$ cat config.mk
export PLATFORM = ihp-sg13g2
export DESIGN_NAME = inst_fetch
export DESIGN_NICKNAME = d
export VERILOG_FILES = /design/src/rtl/inst_fetch.sv
export SDC_FILE = /design/constraint.sdc
export NUM_CORES = 1
export LEC_CHECK = 0
export ABC_AREA = 1
export BUFFER_PORTS_ARGS = -buffer_cell sg13g2_buf_4
export CORE_MARGIN = 20
export CORE_UTILIZATION = 40
export DETAILED_ROUTE_END_ITERATION = 8
export GPL_TIMING_DRIVEN = 0
export SLEW_MARGIN = 15
export SYNTH_ARGS = -nofsm -noshare
export SYNTH_HDL_FRONTEND = slang
export SYNTH_SLANG_ARGS = --single-unit
export TNS_END_PERCENT = 10
$ cat constraint.sdc
create_clock -name clk -period 3.1 [get_ports clk]
set_input_delay 0.62 -clock clk [delete_from_list [all_inputs] [get_ports clk]]
set_output_delay 0.62 -clock clk [all_outputs]
set_load 0.02 [all_outputs]
$ cat src/rtl/inst_fetch.sv
// Instruction fetch unit: single-outstanding memory request feeding a 2-entry
// {pc, inst} buffer, with redirect flushing and discard of in-flight responses.
module inst_fetch #(
   parameter logic [31:0] RESET_PC = 32'h0000_0000
) (
   input  logic        clk,
   input  logic        rst_n,
   output logic        imem_req,
   output logic [31:0] imem_addr,
   input  logic        imem_ack,
   input  logic [31:0] imem_rdata,
   output logic [31:0] inst,
   output logic [31:0] inst_pc,
   output logic        inst_valid,
   input  logic        inst_ready,
   input  logic        redirect,
   input  logic [31:0] redirect_pc,
   output logic        misalign
);

   typedef enum logic [1:0] {
      FETCH,
      STALL,
      DISCARD
   } state_e;

   typedef struct packed {
      logic [31:0] pc;
      logic [31:0] inst;
   } entry_t;

   state_e      state_q;
   logic        req_q;
   logic [31:0] addr_q;
   logic [31:0] target_q;
   entry_t      buf_q [2];
   logic        rd_ptr_q;
   logic        wr_ptr_q;
   logic [1:0]  count_q;
   logic        misalign_q;

   logic        acked;
   logic        push;
   logic        pop;
   logic [1:0]  count_d;
   logic [31:0] redirect_tgt;

   assign acked        = req_q & imem_ack;
   assign push         = (state_q == FETCH) & acked & ~redirect;
   assign pop          = (count_q != 2'd0) & inst_ready & ~redirect;
   assign count_d      = count_q + {1'b0, push} - {1'b0, pop};
   assign redirect_tgt = {redirect_pc[31:2], 2'b00};

   always_ff @(posedge clk or negedge rst_n) begin
      if (!rst_n) begin
         state_q    <= FETCH;
         req_q      <= 1'b0;
         addr_q     <= RESET_PC;
         target_q   <= RESET_PC;
         // NOTE: the two buffer slots are reset because inst/inst_pc are
         // visible outputs that must read zero while in reset.
         buf_q[0]   <= '0;
         buf_q[1]   <= '0;
         rd_ptr_q   <= 1'b0;
         wr_ptr_q   <= 1'b0;
         count_q    <= 2'd0;
         misalign_q <= 1'b0;
      end else begin
         if (redirect && (redirect_pc[1:0] != 2'b00)) begin
            misalign_q <= 1'b1;
         end

         if (redirect) begin
            count_q  <= 2'd0;
            rd_ptr_q <= 1'b0;
            wr_ptr_q <= 1'b0;
            // An unacked request must keep its address stable, so park the target.
            if (req_q && !imem_ack) begin
               state_q  <= DISCARD;
               target_q <= redirect_tgt;
            end else begin
               state_q <= FETCH;
               req_q   <= 1'b1;
               addr_q  <= redirect_tgt;
            end
         end else begin
            if (push) begin
               buf_q[wr_ptr_q] <= entry_t'{pc: addr_q, inst: imem_rdata};
               wr_ptr_q        <= ~wr_ptr_q;
            end
            if (pop) begin
               rd_ptr_q <= ~rd_ptr_q;
            end
            count_q <= count_d;

            case (state_q)
               FETCH: begin
                  if (acked) begin
                     addr_q <= addr_q + 32'd4;
                     if (count_d == 2'd2) begin
                        req_q   <= 1'b0;
                        state_q <= STALL;
                     end
                  end else if (!req_q) begin
                     req_q <= 1'b1;
                  end
               end
               STALL: begin
                  if (pop) begin
                     req_q   <= 1'b1;
                     state_q <= FETCH;
                  end
               end
               DISCARD: begin
                  if (acked) begin
                     addr_q  <= target_q;
                     state_q <= FETCH;
                  end
               end
               default: state_q <= FETCH;
            endcase
         end
      end
   end

   assign imem_req   = req_q;
   assign imem_addr  = addr_q;
   assign inst_valid = (count_q != 2'd0);
   assign inst       = buf_q[rd_ptr_q].inst;
   assign inst_pc    = buf_q[rd_ptr_q].pc;
   assign misalign   = misalign_q;

endmodule

**Yosys cells after proc, flatten, opt, wreduce, memory -nomap -nowiden**

Cells that the tools add are included.

- Input port bits: 69
- Bits in registers: 198
- Logic and storage cells: 82
- Output and inout bits: 99

- Order comparisons: 3
- Mux-type cells: 29
- Reduce and logical (&&, ||, !) cells: 16
- Equal/unequal tests: 9
- $add $sub $neg: 3
- Bitwise gates (word level): 10

Operator list:

| cell | number |
|---|---|
| two-way mux 64 bit | 4 |
| bitwise mux 128 bit | 1 |
| two-way mux 32 bit | 4 |
| demux 64 bit (select 1 bit) | 1 |
| case mux 32 bit (2 select lines) | 1 |
| adder 32 x 3 -> 32 bit (second input constant) | 1 |
| two-way mux 2 bit | 7 |
| AND reduction 4 bit | 3 |
| two-way mux 1 bit | 9 |
| != test 3 bit (second input constant) | 3 |
| nonzero test 2 bit | 4 |
| case mux 2 bit (3 select lines) | 1 |
| nonzero test 3 bit | 2 |
| bitwise AND 1 bit | 5 |
| equality test 2 bit (second input constant) | 2 |
| greater-or-equal comparator 2 bit (second input constant) | 2 |
| != test 4 x 3 -> 1 bit (second input constant) | 1 |
| inverter 1 -> 2 bit | 2 |
| AND reduction 2 bit | 2 |
| logical AND 1 bit | 3 |
| != test 3 x 2 -> 1 bit (second input constant) | 1 |
| inverter 1 bit | 3 |
| adder 2 x 1 -> 2 bit | 1 |
| equality test 2 x 1 -> 1 bit (second input constant) | 1 |
| other kinds (6) | 6 |

**Logic depth before layout (Yosys ltp)**

Gate-level depths: netlist (run 1).

- Word-level depth: 10
- Gate-level depth with buffers: 18
- Mapped depth without buffers: 18

**Least setup slack after synthesis (run 1)**

Ideal clock, no wire load.

- Path kind: register to register
- Start point: reg addr_q[2] (netlist: imem_addr[2])
- End point: reg addr_q[31] (netlist: imem_addr[31])
- Period minus slack after synthesis: 2.337 ns
- Data required time: 2.978 ns
- Setup slack: 0.763 ns
- Library setup time: 0.122 ns
- Arrival time: 2.216 ns
- Cell stages (with the launch flop): 16
- Buffers on the path: 0
- Cells stage by stage: dfrbpq_1 > nand2_2 > nor3_2 > nand4_1 > nor3_2 > nand4_1 > nor3_2 > nand4_1 > nor3_2 > nand4_1 > nor3_2 > nand3_1 > xnor2_1 > nor2_2 > o21ai_1 > nand2_1

- Longest elaborated chain between the ends: 4

RTL lines:

| what | line | text |
|---|---|---|
| start, declared | 34 | `logic [31:0] addr_q;` |
| start signal, assigned | 84 | `addr_q <= redirect_tgt;` |
| start signal, assigned | 99 | `addr_q <= addr_q + 32'd4;` |
| start signal, assigned | 116 | `addr_q <= target_q;` |
| adder 32 x 3 -> 32 bit | 99 |  |
| two-way mux 32 bit | 98 | `if (acked) begin` |
| case mux 32 bit (2 select lines) | 96 | `case (state_q)` |
| two-way mux 32 bit | 73 | `if (redirect) begin` |

No other way between the ends. The select of a mux whose other input is x is not followed.
A chain may end at the register's enable or synchronous reset.

**Final worst setup path (run 1)**

Same ends and word-level chain as after synthesis.

==> results.tsv, run 1 <==
stage	metric	value	unit
worst_setup_path	WP data required	3.35	ns
timing	endpoints failing hold	0	
floorplan	Die H	243	µm
power	Pwr Density	497	mW/mm²
grt	global-route wire length before repair	60500	µm
cells_and_area	diode count	0	
synth	Syn Inst Count	975	
timing	max-slew violation count	0	
worst_setup_path	worst-path fanout max	5	
floorplan	die area	0.0591	mm²
placement	Setup WS pre-CTS	0.177	ns
timing	Worst Tran Pin Value	0.338	ns
route	TritonRoute pass-1 iters	5	
route	# DRC	0	
worst_setup_path	Setup Crit Path Kind	register to register	
cells_and_area	final non-filler cell total	1285	
timing	fin crit period	2.77	ns
floorplan	CORE AREA	0.0406	mm²
timing	Final setup viols	0	
clock_network	CTS max path bufs	3	
clock_network	H-tree depth	5	
timing	pins over their fanout limit	1	
worst_setup_path	reg2reg start	imem_addr[2]$_DFFE_PN0P_	
floorplan	Site Rows	53	
floorplan	# IOs	168	
timing	Max Clock Skew	0.00375	ns
timing	worst rel slew slack	86.5	%
route	wire per inst	31.3	µm
hold_path	Worst Hold Depth	2	
route	Vias/cell	6.07	
synth	post-synthesis sequential area ratio	57.0	%
route	final WL	40300	µm
timing	RSZ-0062 raised after global routing	false	
route	DRT antenna net count	0	
worst_setup_path	reg2reg setup slack	0.33	ns
run	max capacitance violation total	0	
clock_network	CTS tree	done	
route	DRT iter0 DRCs	400	
synth	Yosys cell types	27	
clock_network	root buf cell	buf_8	
power	overall power	10.5	mW
power	part of the power in combinational logic	29.1	%
grt	Total GRT Usage	9.04	%
status	failing checks	max-fanout violations	
placement	DP HPWL	32000	µm
worst_setup_path	nature of the critical path startpoint	register	
cells_and_area	share of cells above drive strength 1	18.1	%
clock_network	clock transition at the registers of the reported paths	0.03	ns
synth	Post-synth top flop	dfrbpq_1	
floorplan	Die Width	243	µm
floorplan	Tap Count	0	
cells_and_area	area grow syn2layout	27.7	%
clock_network	Clk Latency, worst-skew pair	0.37	ns
worst_setup_path	Worst R2R Path Depth	16	
grt	pin count of the biggest net entering global routing	17	
power	Int Power	7.66	mW
cells_and_area	nets	1356	
clock_network	clock buffer count from CTS	49	
clock_network	CTS Hold Bufs	0	
floorplan	starting density of the core	40.7	%
worst_setup_path	CP Capture Type	register	
placement	gpl congestion	0.525	
worst_setup_path	CP arrival	3.03	ns
synth	#FFs+latches synth	192	
power	Leak	1360	nW
clock_network	Sink Count	192	
synth	synthesized area per cell	16.9	µm²
hold_path	hold crit path type	register to register	
power	Sw Share	26.9	%
timing	Tcrit/Tclk final	89.4	%
power	Switch Pwr	2.82	mW
power	clock share of power	22.0	%
power	sequential share of power	48.9	%
synth	Synthesis Warnings	1	
timing	setup TNS	0	ns
placement	Port Buffers	162	
hold_path	min-delay src	buf_q[48]$_DFFE_PN0P_	
placement	DP Cell Count	1232	
grt	Congestion Overflow GR	0	
power	VDD IR max	0.00808	V
status	status	complete, but fails checks	
grt	vias in the first global route	8309	
timing	Final Worst Setup Slack	0.327	ns
route	via count	7800	
hold_path	Hold EP	buf_q[48]$_DFFE_PN0P_	
grt	antenna violations before repair	0	
synth	Cell Area, Synth	0.0165	mm²
timing	fmax	361	MHz
worst_setup_path	RR Endpoint	imem_addr[31]$_DFFE_PN0P_	
-- worst max path at each step --
stage	startpoint	endpoint	slack, ns	depth (start not counted)
floorplan	imem_addr[2]$_DFFE_PN0P_	imem_addr[31]$_DFFE_PN0P_	0.76	15
global placement	imem_addr[2]$_DFFE_PN0P_	imem_addr[31]$_DFFE_PN0P_	0.19	15
detailed placement	imem_addr[2]$_DFFE_PN0P_	imem_addr[31]$_DFFE_PN0P_	0.18	15
CTS	imem_addr[2]$_DFFE_PN0P_	imem_addr[31]$_DFFE_PN0P_	0.15	15
global route	imem_addr[2]$_DFFE_PN0P_	imem_addr[31]$_DFFE_PN0P_	0.05	16
finish	imem_addr[2]$_DFFE_PN0P_	imem_addr[31]$_DFFE_PN0P_	0.33	16
-- power by group through the flow --
stage                     clock [mW]  sequential, mW  combinational (mW)
after floorplan                    0            5.16                1.61
after global placement             0            5.14                2.96
after detailed placement           0            5.15                3.07
after CTS                       2.32            5.13                3.09
after global routing            2.43            5.20                3.36
final                           2.31            5.12                3.05
-- worst max-delay path: stages (launching register included) --
cell and delay [ns]:
dfrbpq_1 0.23, nand2_2 0.11, nor3_2 0.13, nand4_1 0.19, nor3_2 0.16, nand4_1 0.32, nor3_2 0.15, nand4_1 0.12
buf_2 0.12, nor3_2 0.09, nand4_1 0.25, nor3_2 0.22, nand3_1 0.21, xnor2_1 0.14, nor2_2 0.05, o21ai_1 0.09
nand2_1 0.05
-- synth_stat cells (5+ instances only) --
| cell | count | area (µm²) |
|---|---|---|
| a21o_1 | 23 | 292 |
| a21oi_1 | 40 | 363 |
| a22oi_1 | 5 | 54.2 |
| buf_1 | 58 | 421 |
| dfrbpq_1 | 192 | 9410 |
| inv_1 | 104 | 566 |
| mux2_1 | 69 | 1250 |
| nand2_1 | 186 | 1350 |
| nand2_2 | 7 | 76.2 |
| nand2b_1 | 8 | 72.6 |
| nand3_1 | 25 | 227 |
| nand4_1 | 5 | 54.4 |
| nor2_1 | 18 | 131 |
| nor3_2 | 5 | 81.6 |
| o21ai_1 | 204 | 1850 |
| xnor2_1 | 9 | 131 |
-- logic make-up (layout without fill, tap and decap cells) --
| kind of cell | count (synthesis) | count (layout) | share of synthesized area, % |
|---|---|---|---|
| buf+inv | 170 | 477 | 6.58 |
| compound gates | 272 | 272 | 15.5 |
| mux | 69 | 69 | 7.58 |
| other cells | 1 | 4 | 0.0439 |
| xor+xnor | 9 | 9 | 0.791 |
| simple gates | 262 | 262 | 12.5 |
| flops | 192 | 192 | 57.0 |
-- registers in the layout, summed over array words and instances, names as in the netlist --
name / count
buf_q: 124
imem_addr: 30
target_q: 30
count_q: 2
state_q: 2
imem_req: 1
misalign: 1
rd_ptr_q: 1
wr_ptr_q: 1
-- stage by stage --
stage                     hold WS (ns)  area [µm²]  utilization [%]
after floorplan                  0.268       16500                -
after global placement           0.275       18900             46.5
after detailed placement         0.281       19600             48.2
after CTS                        0.290       21100             51.9
after global routing             0.301       21100             52.0
final                            0.287       21100             52.0
-- timing repair --
action / 4_1_cts / 5_1_grt
endpoints found under the setup margin: 0 / 5
gates resized for setup: 0 / 0
setup buffers: 0 / 4
endpoints found under the hold margin: 0 / 0
-- layer usage --
metal,up-vias,global-route usage (%),routed length [µm]
Metal1,4008,-,-
Metal2,3652,21.6,20700
Metal3,138,15.0,18400
Metal4,2,0.340,1180
Metal5,-,0,23
-- final cells by class --
type	count	area (µm²)
buffer	64	503
clock buffer	49	1500
fill	2317	19500
inverter	106	584
multi-input combinational	612	6010
sequential	192	9410
tie	4	29.0
timing repair buffer	258	3050
-- cell usage in the layout, fill, tap and decap left out --
master	netlist	final
o21ai_1	204	204
nand2_1	186	186
tielo	1	4
buf_4	4	166
nand2b_1	8	8
mux2_1	69	69
nor3_2	5	5
buf_16	0	16
nand4_1	5	5
nand2_2	7	7
nor2_2	1	1
nor2b_1	1	1
nor4_1	1	1
dlygate4sd2_1	1	1
nand3b_1	1	1
inv_4	1	1
buf_2	1	2
buf_8	0	33
nand3_1	25	25
inv_1	104	104
nor2_1	18	18
a21oi_1	40	40
nor3_1	4	4
inv_2	1	1
dfrbpq_1	192	192
xnor2_1	9	9
buf_1	58	153
a22oi_1	5	5
a21o_1	23	23
Power figures use the tool's default switching activity.
==> run 2, diff against run 1 <==
--- a/config.mk
+++ b/config.mk
@@ -11,6 +11,7 @@
 export CORE_UTILIZATION = 40
 export DETAILED_ROUTE_END_ITERATION = 8
 export GPL_TIMING_DRIVEN = 0
+export RECOVER_POWER = 100
 export SLEW_MARGIN = 15
 export SYNTH_ARGS = -nofsm -noshare
 export SYNTH_HDL_FRONTEND = slang
==> run 2 against run 1 <==
The run still ends with max-fanout violations unresolved. Die area did not move. Power shrank 3.9%. Register-to-register slack got worse by 0.02 ns. Cell count unchanged. Clock skew up 0.0020 ns. Sequential share of layout area increased by 1.6 points. Cell area shrank 3.4%. Combinational power down 13%. Utilization fell by 1.8 points. Highest routed layer is now Metal4.
==> results.tsv, run 2 (synthesis results as in run 1) <==
stage	metric	value	unit
status	status	complete, but fails checks	
status	failing checks	max-fanout violations	
cells_and_area	FF+latch area	0.00941	mm²
floorplan	Site Rows	53	
worst_setup_path	CP Capture Type	register	
worst_setup_path	worst-path fanout max	5	
power	Leak	1380	nW
clock_network	CTS tree	done	
worst_setup_path	CP arrival	3.05	ns
floorplan	CORE AREA	0.0406	mm²
placement	gpl congestion	0.525	
cells_and_area	max FFs per register	124	
route	Vias/cell	6.12	
route	wire per inst	31.3	µm
floorplan	Die Width	243	µm
cells_and_area	Core Util, Final	50.2	%
worst_setup_path	Setup Crit Path Kind	register to register	
floorplan	Die H	243	µm
floorplan	die area	0.0591	mm²
floorplan	starting density of the core	40.7	%
grt	Total GRT Usage	9.04	%
worst_setup_path	reg2reg start	imem_addr[2]$_DFFE_PN0P_	
timing	endpoints failing hold	0	
worst_setup_path	nature of the critical path startpoint	register	
clock_network	Resized cells post-CTS	0	
grt	antenna violations before repair	0	
placement	Port Buffers	162	
clock_network	root buf cell	buf_8	
cells_and_area	multi-input logic area	0.00601	mm²
cells_and_area	area grow syn2layout	23.3	%
route	DRT iter0 DRCs	396	
power	Pwr Density	494	mW/mm²
floorplan	Tap Count	0	
power	VDD IR max	0.00495	V
grt	vias in the first global route	8309	
cells_and_area	commonest cells after routing, fill and taps aside	252 x buf_1, 204 x o21ai_1, 192 x dfrbpq_1	
clock_network	CTS max path bufs	3	
run	max capacitance violation total	0	
worst_setup_path	CP startpoint	imem_addr[2]$_DFFE_PN0P_	
cells_and_area	Design Area, Final	0.0204	mm²
timing	fmax	358	MHz
timing	RSZ-0062 raised after global routing	false	
clock_network	H-tree depth	5	
timing	hold_ws	0.287	ns
cells_and_area	most common cell after layout, fill and taps aside	buf_1	
cells_and_area	Filler Cell Count	2390	
clock_network	clock transition at the registers of the reported paths	0.03	ns
timing	pins over their fanout limit	1	
timing	Tcrit/Tclk final	90.1	%
route	DRT antenna net count	0	
route	TritonRoute pass-1 iters	5	
clock_network	CTS Hold Bufs	0	
cells_and_area	diode count	0	
route	via count	7869	
cells_and_area	share of cells above drive strength 1	10.2	%
hold_path	hold crit path type	register to register	
clock_network	Sink Count	192	
clock_network	postcts setup bufs	0	
worst_setup_path	WP data required	3.35	ns
cells_and_area	nets	1356	
timing	Worst Tran Pin Value	0.322	ns
grt	pin count of the biggest net entering global routing	17	
timing	setup TNS	0	ns
placement	DP HPWL	32000	µm
grt	Congestion Overflow GR	0	
route	# DRC	0	
timing	fin crit period	2.79	ns
cells_and_area	Top reg by flops	buf_q	
floorplan	# IOs	168	
timing	Final setup viols	0	
timing	worst rel slew slack	87.1	%
timing	max-slew violation count	0	
clock_network	Clk Latency, worst-skew pair	0.37	ns
power	overall power	10.1	mW
timing	Max Clock Skew	0.00570	ns
grt	global-route wire length before repair	60500	µm
route	final WL	40300	µm
hold_path	min-delay src	buf_q[48]$_DFFE_PN0P_	
clock_network	clock buffer count from CTS	49	
placement	placed cell areas	0.0196	mm²
run 2: cell types whose count changed in the layout (fill, tap and decap cells not counted):
cell,previous run,this run
buf_1,153,252
buf_4,166,68
nor2_1,18,19
nand2_1,186,187
buf_2,2,1
nand2_2,7,6
nor2_2,1,0
run 2: critical path, cell delays in order (launching register included):
cell and delay (ns):
dfrbpq_1 0.23, nand2_2 0.10, nor3_2 0.13, nand4_1 0.19, nor3_2 0.16, nand4_1 0.32, nor3_2 0.16, nand4_1 0.14
buf_1 0.13, nor3_2 0.10, nand4_1 0.25, nor3_2 0.21, nand3_1 0.22, xnor2_1 0.12, nor2_1 0.06, o21ai_1 0.09
nand2_1 0.05
run 2: final cells by class:
type,instances,area share (%)
Buffer,64,2.40
Clock buffer,49,7.38
Inverter,106,2.87
Multi-Input combinational cell,612,29.5
Sequential cell,192,46.2
Tie cell,4,0.143
Timing Repair Buffer,258,11.5
run 2: path summary, 6_finish.rpt:
check,endpoint,slack (ns),cells after the start
worst min-delay path,buf_q[48]$_DFFE_PN0P_,0.29,2
min in group asynchronous,buf_q[46]$_DFFE_PN0P_,0.71,2
max in group asynchronous,buf_q[117]$_DFFE_PN0P_,1.35,6
worst max-delay path,imem_addr[31]$_DFFE_PN0P_,0.31,16
worst max register to register,imem_addr[31]$_DFFE_PN0P_,0.31,16
worst min register to register,buf_q[48]$_DFFE_PN0P_,0.29,2
run 2: through the flow:
stage | cells | worst slack [ns]
after floorplan | 978 | 0.763
after global placement | 1140 | 0.192
after detailed placement | 1232 | 0.177
after CTS | 1281 | 0.146
after global routing | 1285 | 0.0527
final | 1285 | 0.307
run 2: layer usage:
metal / part of all wire, % / wire length [µm] / GRT usage, % / up-vias
Metal5: 0 / 0 / 0 / -
Metal2: 51 / 20700 / 21.6 / 3704
Metal1: - / - / - / 4003
Metal4: 2.9 / 1160 / 0.340 / 0
Metal3: 46 / 18400 / 15.0 / 162
run 2: where the power goes:
part / total (mW) / internal [mW] / switching (mW)
clock network: 2.31 / 1.53 / 0.774
registers: 5.12 / 4.76 / 0.356
logic: 2.65 / 0.999 / 1.65
total: 10.1 / 7.29 / 2.78
==> run 3, diff against run 2 <==
==> constraint.sdc (replaced) <==
create_clock -name clk -period 2.7 [get_ports clk]
set_input_delay 0.54 -clock clk [delete_from_list [all_inputs] [get_ports clk]]
set_output_delay 0.54 -clock clk [all_outputs]
set_load 0.02 [all_outputs]
==> run 3 against run 2 <==
The flow still finishes with violations (max-fanout violations). Utilization rose by 0.23 points. Critical endpoint is now imem_addr[28]$_DFFE_PN0P_. Maximum frequency rose by 12%. Critical path depth rose by 4. Largest cell class unchanged. Hold slack got worse by 0.00076 ns.
==> results.tsv, run 3 (synthesis results as in run 1) <==
stage	metric	value	unit
hold_path	min-delay src	misalign$_DFFE_PN0P_	
hold_path	Hold EP	misalign$_DFFE_PN0P_	
power	Pwr Density	566	mW/mm²
clock_network	CTS max path bufs	3	
timing	hold_ws	0.286	ns
worst_setup_path	CP arrival	2.74	ns
worst_setup_path	Setup Crit Path Kind	register to register	
timing	pins over their fanout limit	1	
grt	vias in the first global route	8324	
route	TritonRoute pass-1 iters	4	
cells_and_area	Top reg by flops	buf_q	
power	VDD IR max	0.00569	V
floorplan	# IOs	168	
cells_and_area	FF+latch area	0.00941	mm²
route	wire per inst	31.2	µm
worst_setup_path	Worst R2R Path Depth	20	
clock_network	H-tree depth	5	
cells_and_area	most common cell after layout, fill and taps aside	buf_1	
route	wire length on Metal3	18400	µm
timing	worst rel slew slack	87.0	%
clock_network	clock transition at the registers of the reported paths	0.03	ns
cells_and_area	area grow syn2layout	23.9	%
grt	Congestion Overflow GR	0	
clock_network	root buf cell	buf_8	
clock_network	Clk Latency, worst-skew pair	0.37	ns
clock_network	CTS Hold Bufs	0	
floorplan	starting density of the core	40.7	%
timing	Max Clock Skew	0.00602	ns
route	Metal4 wire length	1310	µm
route	via count	7906	
floorplan	Die H	243	µm
floorplan	CORE AREA	0.0406	mm²
timing	Worst Tran Pin Value	0.326	ns
run	max capacitance violation total	0	
status	status	complete, but fails checks	
clock_network	CTS tree	done	
hold_path	hold crit path type	register to register	
cells_and_area	Design Area, Final	0.0205	mm²
route	# DRC	0	
timing	fin crit period	2.49	ns
worst_setup_path	CP Capture Type	register	
cells_and_area	commonest cells after routing, fill and taps aside	258 x buf_1, 204 x o21ai_1, 191 x dfrbpq_1	
clock_network	clock buffer count from CTS	49	
cells_and_area	Core Util, Final	50.4	%
timing	Final setup viols	0	
cells_and_area	Filler Cell Count	2390	
floorplan	Site Rows	53	
route	final WL	40400	µm
placement	DP HPWL	32000	µm
cells_and_area	multi-input logic area	0.00601	mm²
power	Leak	1370	nW
grt	pin count of the biggest net entering global routing	17	
grt	antenna violations before repair	0	
worst_setup_path	RR Endpoint	imem_addr[28]$_DFFE_PN0P_	
grt	Total GRT Usage	9.05	%
clock_network	Sink Count	192	
worst_setup_path	WP data required	2.95	ns
placement	placed cell areas	0.0196	mm²
timing	Tcrit/Tclk final	92.1	%
grt	global-route wire length before repair	60600	µm
timing	fmax	402	MHz
timing	max-slew violation count	0	
worst_setup_path	worst-path fanout max	4	
worst_setup_path	reg2reg setup slack	0.21	ns
worst_setup_path	reg2reg start	imem_addr[2]$_DFFE_PN0P_	
cells_and_area	share of cells above drive strength 1	10.7	%
floorplan	Die Width	243	µm
floorplan	Tap Count	0	
cells_and_area	diode count	0	
status	failing checks	max-fanout violations	
floorplan	die area	0.0591	mm²
route	DRT iter0 DRCs	387	
timing	endpoints failing hold	0	
placement	Port Buffers	162	
cells_and_area	nets	1366	
route	DRT antenna net count	0	
route	Vias/cell	6.11	
cells_and_area	max FFs per register	124	
worst_setup_path	nature of the critical path startpoint	register	
placement	gpl congestion	0.525	
route	DRT Metal2 WL	20700	µm
hold_path	Worst Hold Depth	1	
-- run 3: timing repair --
action	4_1_cts	5_1_grt
resized for setup	0	1
setup endpoints to repair	6	7
setup buffers	4	10
pin swaps	2	6
-- run 3: layer usage --
layer / global-route usage [%] / part of all wire (%) / vias up
Metal1: - / - / 4027
Metal3: 15.0 / 46 / 177
Metal2: 21.6 / 51 / 3702
Metal4: 0.340 / 3.3 / 0
Metal5: 0 / 0 / -
-- run 3: worst max-delay path by stage --
stage,from,to,slack [ns]
3_5_place_dp,imem_addr[2]$_DFFE_PN0P_,imem_addr[31]$_DFFE_PN0P_,-0.22
5_1_grt,imem_addr[2]$_DFFE_PN0P_,imem_addr[28]$_DFFE_PN0P_,-0.001
4_1_cts,imem_addr[2]$_DFFE_PN0P_,imem_addr[31]$_DFFE_PN0P_,0.003
6_report,imem_addr[2]$_DFFE_PN0P_,imem_addr[28]$_DFFE_PN0P_,0.21
2_1_floorplan,imem_addr[2]$_DFFE_PN0P_,imem_addr[31]$_DFFE_PN0P_,0.36
3_3_place_gp,imem_addr[2]$_DFFE_PN0P_,imem_addr[31]$_DFFE_PN0P_,-0.21
-- run 3: layout make-up --
cell class | count | share of cell area (%)
Inverter | 106 | 2.85
Sequential cell | 192 | 46.0
Multi-Input combinational cell | 612 | 29.4
Clock buffer | 49 | 7.35
Tie cell | 4 | 0.142
Timing Repair Buffer | 268 | 11.9
Buffer | 64 | 2.38
-- run 3: critical path, cell delays in order, from the launching register on --
cell and delay [ns]:
dfrbpq_2 0.21, nand2_2 0.09, nor3_2 0.16, nand4_1 0.11, buf_1 0.11, nor3_2 0.13
nand4_1 0.13, buf_2 0.11, nor3_2 0.10, nand4_1 0.12, buf_2 0.12, nor3_2 0.09
nand4_1 0.10, buf_2 0.12, nor3_2 0.14, buf_1 0.12, nand3_1 0.10, nand2_1 0.06
nand3_1 0.07, a21oi_1 0.09, nand2b_1 0.08
-- run 3: power breakdown --
part / total (mW) / switching (mW) / internal, mW
Clock: 2.65 / 0.889 / 1.76
Sequential: 5.88 / 0.409 / 5.47
Combinational: 3.05 / 1.90 / 1.15
Total: 11.6 / 3.20 / 8.38
-- run 3: metrics by stage --
stage          setup WS, ns  std cells  power (mW)   TNS, ns
2_1_floorplan         0.363        978        7.76         0
3_3_place_gp         -0.208       1140        9.29    -0.694
3_5_place_dp         -0.223       1232        9.44    -0.860
4_1_cts             0.00286       1285        12.1         0
5_1_grt            -0.00139       1295        12.1  -0.00139
6_report              0.214       1295        11.6         0
